--- src/rtl/ttl_bus_pkg.sv ---
// ttl_bus_pkg: shared types and helpers for the 74x153 bus arbiter.
//   state_t  - arbiter FSM state encoding
//   NUM_SRC  - number of bus requesters (one per mux input)
//   onehot4  - converts a source index to a one-hot grant vector
package ttl_bus_pkg;

    localparam int unsigned NUM_SRC = 4;
    localparam int unsigned IDX_W   = 2;
    localparam int unsigned BURST_W = 8;
    localparam int unsigned TURN_W  = 4;

    typedef enum logic [1:0] {
        IDLE       = 2'd0,
        GRANT      = 2'd1,
        TURNAROUND = 2'd2
    } state_t;

    function automatic logic [NUM_SRC-1:0] onehot4(input logic [IDX_W-1:0] idx);
        return NUM_SRC'(1) << idx;
    endfunction

endpackage

--- src/rtl/rr_pick4.sv ---
// rr_pick4: combinational rotating-priority encoder.
//   req     - request vector, bit i = source i
//   ptr     - previous owner; search starts at ptr+1 and ends at ptr
//   winner  - index of the first set request in search order
//   any_req - at least one request is set
module rr_pick4
    import ttl_bus_pkg::*;
(
    input  logic [NUM_SRC-1:0] req,
    input  logic [IDX_W-1:0]   ptr,
    output logic [IDX_W-1:0]   winner,
    output logic               any_req
);

    logic [IDX_W-1:0] w_idx;

    // Walk from lowest to highest priority so the highest-priority hit is written last.
    always_comb begin
        winner = '0;
        w_idx  = '0;
        for (int i = NUM_SRC; i >= 1; i--) begin
            w_idx = ptr + IDX_W'(i);
            if (req[w_idx]) begin
                winner = w_idx;
            end
        end
    end

    assign any_req = |req;

endmodule

--- src/rtl/ttl_mux_arbiter.sv ---
// ttl_mux_arbiter: round-robin owner of a shared 74x153 dual 4:1 mux stage.
//   clk      - rising-edge clock
//   reset    - asynchronous active-high reset
//   req      - level requests, bit i selects mux input i
//   sel_a    - mux select LSB (pin a)
//   sel_b    - mux select MSB (pin b)
//   enable_n - active-low strobe to both g pins
//   grant    - one-hot grant, zero when nobody owns the bus
//   busy     - high in GRANT or TURNAROUND
module ttl_mux_arbiter
    import ttl_bus_pkg::*;
#(
    parameter int unsigned MAX_BURST   = 8,
    parameter int unsigned TURN_CYCLES = 1
)
(
    input  logic               clk,
    input  logic               reset,
    input  logic [NUM_SRC-1:0] req,
    output logic               sel_a,
    output logic               sel_b,
    output logic               enable_n,
    output logic [NUM_SRC-1:0] grant,
    output logic               busy
);

    // MAX_BURST = 0 means unlimited: the counter just parks at all-ones.
    localparam bit                 BURST_LIMITED = (MAX_BURST != 0);
    localparam logic [BURST_W-1:0] BURST_LAST    = (MAX_BURST == 0) ? '1 : BURST_W'(MAX_BURST - 1);
    localparam logic [TURN_W-1:0]  TURN_LAST     = TURN_W'(TURN_CYCLES - 1);

    state_t               r_state;
    logic [IDX_W-1:0]     r_ptr;
    logic [IDX_W-1:0]     r_sel;
    logic [BURST_W-1:0]   r_burst;
    logic [TURN_W-1:0]    r_turn;
    logic [NUM_SRC-1:0]   r_grant;
    logic                 r_enable_n;
    logic                 r_busy;

    state_t               w_state_nxt;
    logic [IDX_W-1:0]     w_ptr_nxt;
    logic [IDX_W-1:0]     w_sel_nxt;
    logic [BURST_W-1:0]   w_burst_nxt;
    logic [TURN_W-1:0]    w_turn_nxt;
    logic [NUM_SRC-1:0]   w_grant_nxt;
    logic                 w_enable_n_nxt;
    logic                 w_busy_nxt;
    logic [IDX_W-1:0]     w_winner;
    logic                 w_any_req;

    rr_pick4 u_pick (
        .req     (req),
        .ptr     (r_ptr),
        .winner  (w_winner),
        .any_req (w_any_req)
    );

    // State, pointer, counters and registered outputs.
    always_ff @(posedge clk or posedge reset) begin
        if (reset) begin
            r_state    <= IDLE;
            r_ptr      <= 2'd3;
            r_sel      <= '0;
            r_burst    <= '0;
            r_turn     <= '0;
            r_grant    <= '0;
            r_enable_n <= 1'b1;
            r_busy     <= 1'b0;
        end else begin
            r_state    <= w_state_nxt;
            r_ptr      <= w_ptr_nxt;
            r_sel      <= w_sel_nxt;
            r_burst    <= w_burst_nxt;
            r_turn     <= w_turn_nxt;
            r_grant    <= w_grant_nxt;
            r_enable_n <= w_enable_n_nxt;
            r_busy     <= w_busy_nxt;
        end
    end

    // Next state; the owner is always r_ptr while in GRANT.
    always_comb begin
        w_state_nxt = r_state;
        w_ptr_nxt   = r_ptr;
        w_sel_nxt   = r_sel;
        w_burst_nxt = r_burst;
        w_turn_nxt  = r_turn;
        case (r_state)
            IDLE: begin
                if (w_any_req) begin
                    w_state_nxt = GRANT;
                    w_ptr_nxt   = w_winner;
                    w_sel_nxt   = w_winner;
                    w_burst_nxt = '0;
                end
            end
            GRANT: begin
                w_burst_nxt = (r_burst == BURST_LAST) ? r_burst : r_burst + 8'd1;
                if (!req[r_ptr] || (BURST_LIMITED && (r_burst == BURST_LAST))) begin
                    w_state_nxt = TURNAROUND;
                    w_turn_nxt  = '0;
                end
            end
            TURNAROUND: begin
                if (r_turn == TURN_LAST) begin
                    if (w_any_req) begin
                        w_state_nxt = GRANT;
                        w_ptr_nxt   = w_winner;
                        w_sel_nxt   = w_winner;
                        w_burst_nxt = '0;
                    end else begin
                        w_state_nxt = IDLE;
                    end
                end else begin
                    w_turn_nxt = r_turn + 4'd1;
                end
            end
            default: begin
                w_state_nxt = IDLE;
            end
        endcase
    end

    // Output decode of the next state; select lines hold through gaps via r_sel.
    always_comb begin
        w_grant_nxt    = '0;
        w_enable_n_nxt = 1'b1;
        w_busy_nxt     = 1'b0;
        if (w_state_nxt == GRANT) begin
            w_grant_nxt    = onehot4(w_ptr_nxt);
            w_enable_n_nxt = 1'b0;
        end
        if (w_state_nxt != IDLE) begin
            w_busy_nxt = 1'b1;
        end
    end

    assign sel_a    = r_sel[0];
    assign sel_b    = r_sel[1];
    assign enable_n = r_enable_n;
    assign grant    = r_grant;
    assign busy     = r_busy;

endmodule

--- config.mk ---
export PLATFORM = ihp-sg13g2
export DESIGN_NAME = ttl_mux_arbiter
export DESIGN_NICKNAME = d
export VERILOG_FILES = /design/src/rtl/ttl_bus_pkg.sv /design/src/rtl/rr_pick4.sv /design/src/rtl/ttl_mux_arbiter.sv
export SDC_FILE = /design/constraint.sdc
export NUM_CORES = 1
export LEC_CHECK = 0
export ABC_AREA = 0
export BUFFER_PORTS_ARGS = -buffer_cell sg13g2_buf_2
export CAP_MARGIN = 15
export CORE_MARGIN = 20
export CORE_UTILIZATION = 35
export CTS_CLUSTER_DIAMETER = 60
export DETAILED_ROUTE_END_ITERATION = 8
export PLACE_DENSITY = 0.64
export SETUP_SLACK_MARGIN = 0.05
export SYNTH_ARGS = -nofsm -noshare
export SYNTH_HDL_FRONTEND = slang
export SYNTH_HIERARCHICAL = 1
export SYNTH_SLANG_ARGS = --single-unit
--- constraint.sdc ---
create_clock -name clk -period 1.2 [get_ports clk]
set_input_delay 0.06 -clock clk [delete_from_list [all_inputs] [get_ports clk]]
set_output_delay 0.06 -clock clk [all_outputs]
set_load 0.01 [all_outputs]
==> results of run 1 <==
-- power by group --
group	total (W)	internal (W)	switching (W)
clock	0.000308	0.000153	0.000155
combinational	0.000800	0.000376	0.000425
sequential	0.00153	0.00141	0.000113
total	0.00263	0.00194	0.000692
-- worst max-delay path by stage --
stage | cells past startpoint | to | slack (ns)
5_1_grt | 5 | grant[2]$_DFF_PP0_ | 0.02
3_5_place_dp | 6 | grant[0]$_DFF_PP0_ | 0.06
6_report | 6 | grant[0]$_DFF_PP0_ | 0.12
3_3_place_gp | 6 | grant[2]$_DFF_PP0_ | 0.11
2_1_floorplan | 6 | grant[0]$_DFF_PP0_ | 0.18
4_1_cts | 6 | grant[0]$_DFF_PP0_ | 0.08
-- worst max-delay path: stages, from the launching register on --
cell and delay, ns:
dfrbpq_1 0.22, inv_2 0.09, mux2_1 0.17, a22oi_1 0.08, o21ai_1 0.14, or3_1 0.18
a22oi_1 0.07
-- sequential cells by signal, summed over array words and instances (netlist names) --
signal	flops
r_turn	4
r_sel	2
r_ptr	2
grant	4
r_state	2
busy	1
r_burst	8
enable_n	1
-- layout make-up --
type                       instances  share of cell area, %
sequential                        24                   47.5
multi-input combinational         90                   39.0
timing repair buffer              27                   8.94
clock buffer                       5                   2.93
inverter                           7                   1.61
-- per-stage QoR --
step / setup WS [ns] / cells / area, um^2 / hold WS, ns / total power (W)
floorplan: 0.178 / 123 / 2210 / 0.227 / 0.00209
global placement: 0.107 / 142 / 2350 / 0.285 / 0.00228
detailed placement: 0.0645 / 142 / 2350 / 0.292 / 0.00230
CTS: 0.0781 / 148 / 2430 / 0.163 / 0.00262
global route: 0.0238 / 153 / 2470 / 0.176 / 0.00280
finish: 0.120 / 153 / 2470 / 0.158 / 0.00263
-- cells by family after synthesis --
logic type | count (synthesis) | synth area share (%)
mux | 6 | 5.83
flops | 24 | 53.2
simple gates | 54 | 22.5
buf+inv | 9 | 3.45
compound gates | 24 | 11.1
xor+xnor | 6 | 3.94
-- layout by cell type (no fill, tap or decap) --
master and n:
mux2_1 5, nor2b_2 1, nand3b_1 2, or4_1 2, buf_4 5, a21o_1 1
nor4_1 1, or3_1 2, nand4_1 3, buf_2 14, and2_1 3, xor2_1 6
nand2b_1 4, a21o_2 1, inv_2 1, nor2_1 11, inv_1 6, a21oi_2 3
nor2b_1 4, nor3_1 3, buf_1 13, o21ai_1 5, a21oi_1 9, nand3_1 10
and3_1 1, nand2_1 7, a22oi_1 5, dfrbpq_1 24, mux4_1 1
-- repair_timing --
action,CTS,global route
setup buffers,1,5
setup endpoints to repair,2,11
gates resized for setup,0,3
pin swaps,0,3
-- layer usage --
| metal | track usage, % | vias to the layer above | routed length, um |
|---|---|---|---|
| Metal1 | - | 514 | - |
| Metal5 | 0 | - | 0 |
| Metal4 | 0 | 0 | 117 |
| Metal2 | 9.56 | 449 | 1800 |
| Metal3 | 5.34 | 17 | 1520 |
==> results.yml, run 1 <==
setup_path:
  path_max_fanout: 7
  r2r_setup_slack_ns: 0.12
  cp.arrival_ns: 1.14
  critPathKind: "flop to flop"
  endpoint_kind: "flop"
  ff2ff_path_depth: 6
  critPathLaunch: "r_ptr[1]$_DFF_PP1_"
  r2r_end: "grant[0]$_DFF_PP0_"
  critPathRequiredTime_ns: 1.26
  r2r_start: "r_ptr[1]$_DFF_PP1_"
  startpoint_type: "flop"
clock_tree:
  numCtsBuffers: 5
  htreeDepth: 2
  clockBufferDepth: 2
  cts.sinks: 24
  cts_root_buffer: "buf_4"
  clk_latency_ns: 0.19
  path_clk_slew_ns: 0.04
  cts_tree: "done"
  cts_hold_buf: 0
floorplanning:
  die_w_um: 119
  io_pins: 14
  core_area_um2: 5990
  taps: 0
  die_h_um: 119
  die_area_um2: 14300
  initial_core_util_pct: 36.9
  num_rows: 20
placement:
  place_hpwl_um: 2530
  portBuffers: 13
  routabilityCongestion: 0.483
detailed_routing:
  avgRoutedWirePerCell_um: 22.5
  drt-initial-drc-count: 48
  final_antenna_net_count: 0
  wl_um: 3450
  drt_first_pass_iters: 4
  vias: 980
  via_per_inst: 6.41
  drc: 0
sta:
  drv_fanout: 0
  finalHoldViolCount: 0
  setup-tns-final_ns: 0
  worstMarginPinSlew_ns: 0.228
  slew_headroom_pct: 90.9
  fin_crit_ns: 1.08
  fmax_mhz: 926
  clock_skew_ns: 0.00376
  setup_violations: 0
  rsz0062_at_grt: "yes"
  slew_viol_final: 0
  finalCritPeriodShare_pct: 90.0
yosys:
  synth_top_cell_by_area: "dfrbpq_1"
  yosys_most_used_dff: "dfrbpq_1"
  ys.warnings.count: 4
  avgSynthCellArea_um2: 18.0
  yosysSeqAreaShare_pct: 53.2
  synthTopCellsByCount: "dfrbpq_1 (24), nor2_1 (11), a21oi_1 (10), nand3_1 (10)"
  yosysMostFrequentCell: "dfrbpq_1"
  netlist_area_um2: 2210
  yosysTopAreaCellShare_pct: 53.2
  syn-num-nets: 129
  yosys.cell_types.count: 26
  ys_ff_latch: 24
  synthCells: 123
  yosys-top-cells-area: "dfrbpq_1 (53%), a21oi_1 (4.1%), mux2_1 (4.1%), nand3_1 (4.1%), xor2_1 (3.9%)"
cells_and_area:
  area_growth_pct: 12.0
  fin_nets: 161
  postLayoutCoreUtil_pct: 41.3
  final_layout_size_suffix_gt1_share_pct: 16.3
  regArea_um2: 1180
  n_antenna_cell: 0
  multi_input_area_um2: 965
  n_fill_cell: 373
global_routing:
  grt_pass1_wl_um: 5620
  grt_use_total_pct: 3.59
  antenna_found_initial: 0
  gr-total-overflow: 0
  grt_pass1_vias: 955
  grt_max_degree: 9
pwr:
  p_leak_nw: 230
  irDropWorstVdd_v: 0.00629
  cellPowerDensity_nw_per_um2: 1060
outcome:
  status: "complete, no violations"
flow_run:
  maxCapViolCount: 0
min_path:
  hp-class: "input port to asynchronous set/reset pin"
Power figures use the tool's default switching activity.
==> run 2: changes to the inputs <==
Settings changed: CELL_PAD_IN_SITES_DETAIL_PLACEMENT set to 0, CELL_PAD_IN_SITES_GLOBAL_PLACEMENT set to 2, PLACE_DENSITY 0.64 to 0.83.
==> results.yml, run 2 (same netlist as run 1, synthesis figures left out) <==
clock_tree:
  cts_tree: "done"
  cts.sinks: 24
  clk_latency_ns: 0.19
  numCtsBuffers: 5
  path_clk_slew_ns: 0.04
  clockBufferDepth: 2
  cts_root_buffer: "buf_4"
  htreeDepth: 2
sta:
  drv_fanout: 0
  rsz0062_at_grt: "yes"
  fmax_mhz: 916
  clock_skew_ns: 0.000546
  setup-tns-final_ns: 0
  fin_crit_ns: 1.09
  slew_headroom_pct: 90.9
  finalHoldViolCount: 0
  finalCritPeriodShare_pct: 90.9
  worstMarginPinSlew_ns: 0.228
  slew_viol_final: 0
  setup_violations: 0
detailed_routing:
  final_antenna_net_count: 0
  drc: 0
  wl_um: 3450
  vias: 939
  drt-initial-drc-count: 39
  avgRoutedWirePerCell_um: 23.0
  via_per_inst: 6.26
  drt_first_pass_iters: 4
cells_and_area:
  final_cell_mix: "dfrbpq_1 (24), buf_2 (14), nor2_1 (11)"
  area_growth_pct: 10.9
  final_common_cell: "dfrbpq_1"
  final_cells: 150
  final_layout_size_suffix_gt1_share_pct: 16.0
  largest_register_ffs: 8
  n_antenna_cell: 0
  regMostFlops: "r_burst"
  fin_nets: 158
pwr:
  power_w: 0.00262
  cellPowerDensity_nw_per_um2: 1070
  irDropWorstVdd_v: 0.00595
  p_leak_nw: 230
setup_path:
  critPathRequiredTime_ns: 1.26
  cp.arrival_ns: 1.15
  critPathKind: "flop to flop"
  startpoint_type: "flop"
  ff2ff_path_depth: 6
  endpoint_kind: "flop"
  path_max_fanout: 7
placement:
  place_hpwl_um: 2640
  portBuffers: 13
  routabilityCongestion: 0.488
  dpl.cell_count: 143
global_routing:
  grt_use_total_pct: 3.56
  grt_max_degree: 9
  grt_pass1_wl_um: 5570
  gr-total-overflow: 0
  grt_pass1_vias: 951
  antenna_found_initial: 0
floorplanning:
  die_area_um2: 14300
  die_w_um: 119
  core_area_um2: 5990
  num_rows: 20
  io_pins: 14
  initial_core_util_pct: 36.9
  taps: 0
  die_h_um: 119
flow_run:
  maxCapViolCount: 0
outcome:
  status: "complete, no violations"
min_path:
  hp-class: "input port to asynchronous set/reset pin"
==> run 2: area by class of cell <==
| type | instances | area (um^2) |
|---|---|---|
| fill | 383 | 3540 |
| inverter | 7 | 39.9 |
| multi-input combinational | 90 | 963 |
| clock buffer | 5 | 72.6 |
| timing repair buffer | 24 | 200 |
| sequential | 24 | 1180 |
==> run 2: where the power goes <==
group	total [W]	switching, W	internal [W]
registers	0.00152	0.000103	0.00141
logic	0.000797	0.000435	0.000363
clock network	0.000307	0.000153	0.000153
total	0.00262	0.000691	0.00193
==> run 2: timing repair <==
action | CTS | global route
gates resized for setup | 0 | 2
cloned | 0 | 0
pin swaps | 0 | 1
hold buffers | 0 | 0
setup buffers | 2 | 0
setup endpoints to repair | 1 | 6
==> run 2: routing by layer <==
metal   wire length, um  track usage (%)
Metal3             1540             5.62
Metal2             1850             9.09
Metal5                0                0
Metal4               59                0
==> run 2: critical path, cell delays in order (launching register included) <==
cell and delay, ns:
dfrbpq_1 0.22, inv_2 0.09, mux2_1 0.18, a22oi_1 0.10, o21ai_1 0.13, or3_1 0.17, a22oi_1 0.07
==> run 2: final timing paths <==
path	startpoint	end	slack, ns
worst min-delay path	reset	r_state[0]$_DFF_PP0_	0.16
max in group asynchronous	reset	r_burst[4]$_DFFE_PP0P_	0.74
worst max register to register	r_ptr[1]$_DFF_PP1_	grant[0]$_DFF_PP0_	0.11
worst min register to register	r_burst[1]$_DFFE_PP0P_	r_burst[1]$_DFFE_PP0P_	0.31
worst max-delay path	r_ptr[1]$_DFF_PP1_	grant[0]$_DFF_PP0_	0.11
min in group clk	req[2]	r_ptr[1]$_DFF_PP1_	0.22
==> run 2: stage by stage <==
stage	instance area, um^2	hold WS (ns)	setup WS [ns]	utilization [%]
after CTS	2440	0.164	0.0840	40.8
after global routing	2450	0.180	0.0327	40.9
after global placement	2360	0.283	0.106	39.3
after detailed placement	2360	0.290	0.0333	39.3
final	2450	0.161	0.109	40.9
after floorplan	2210	0.227	0.178	-
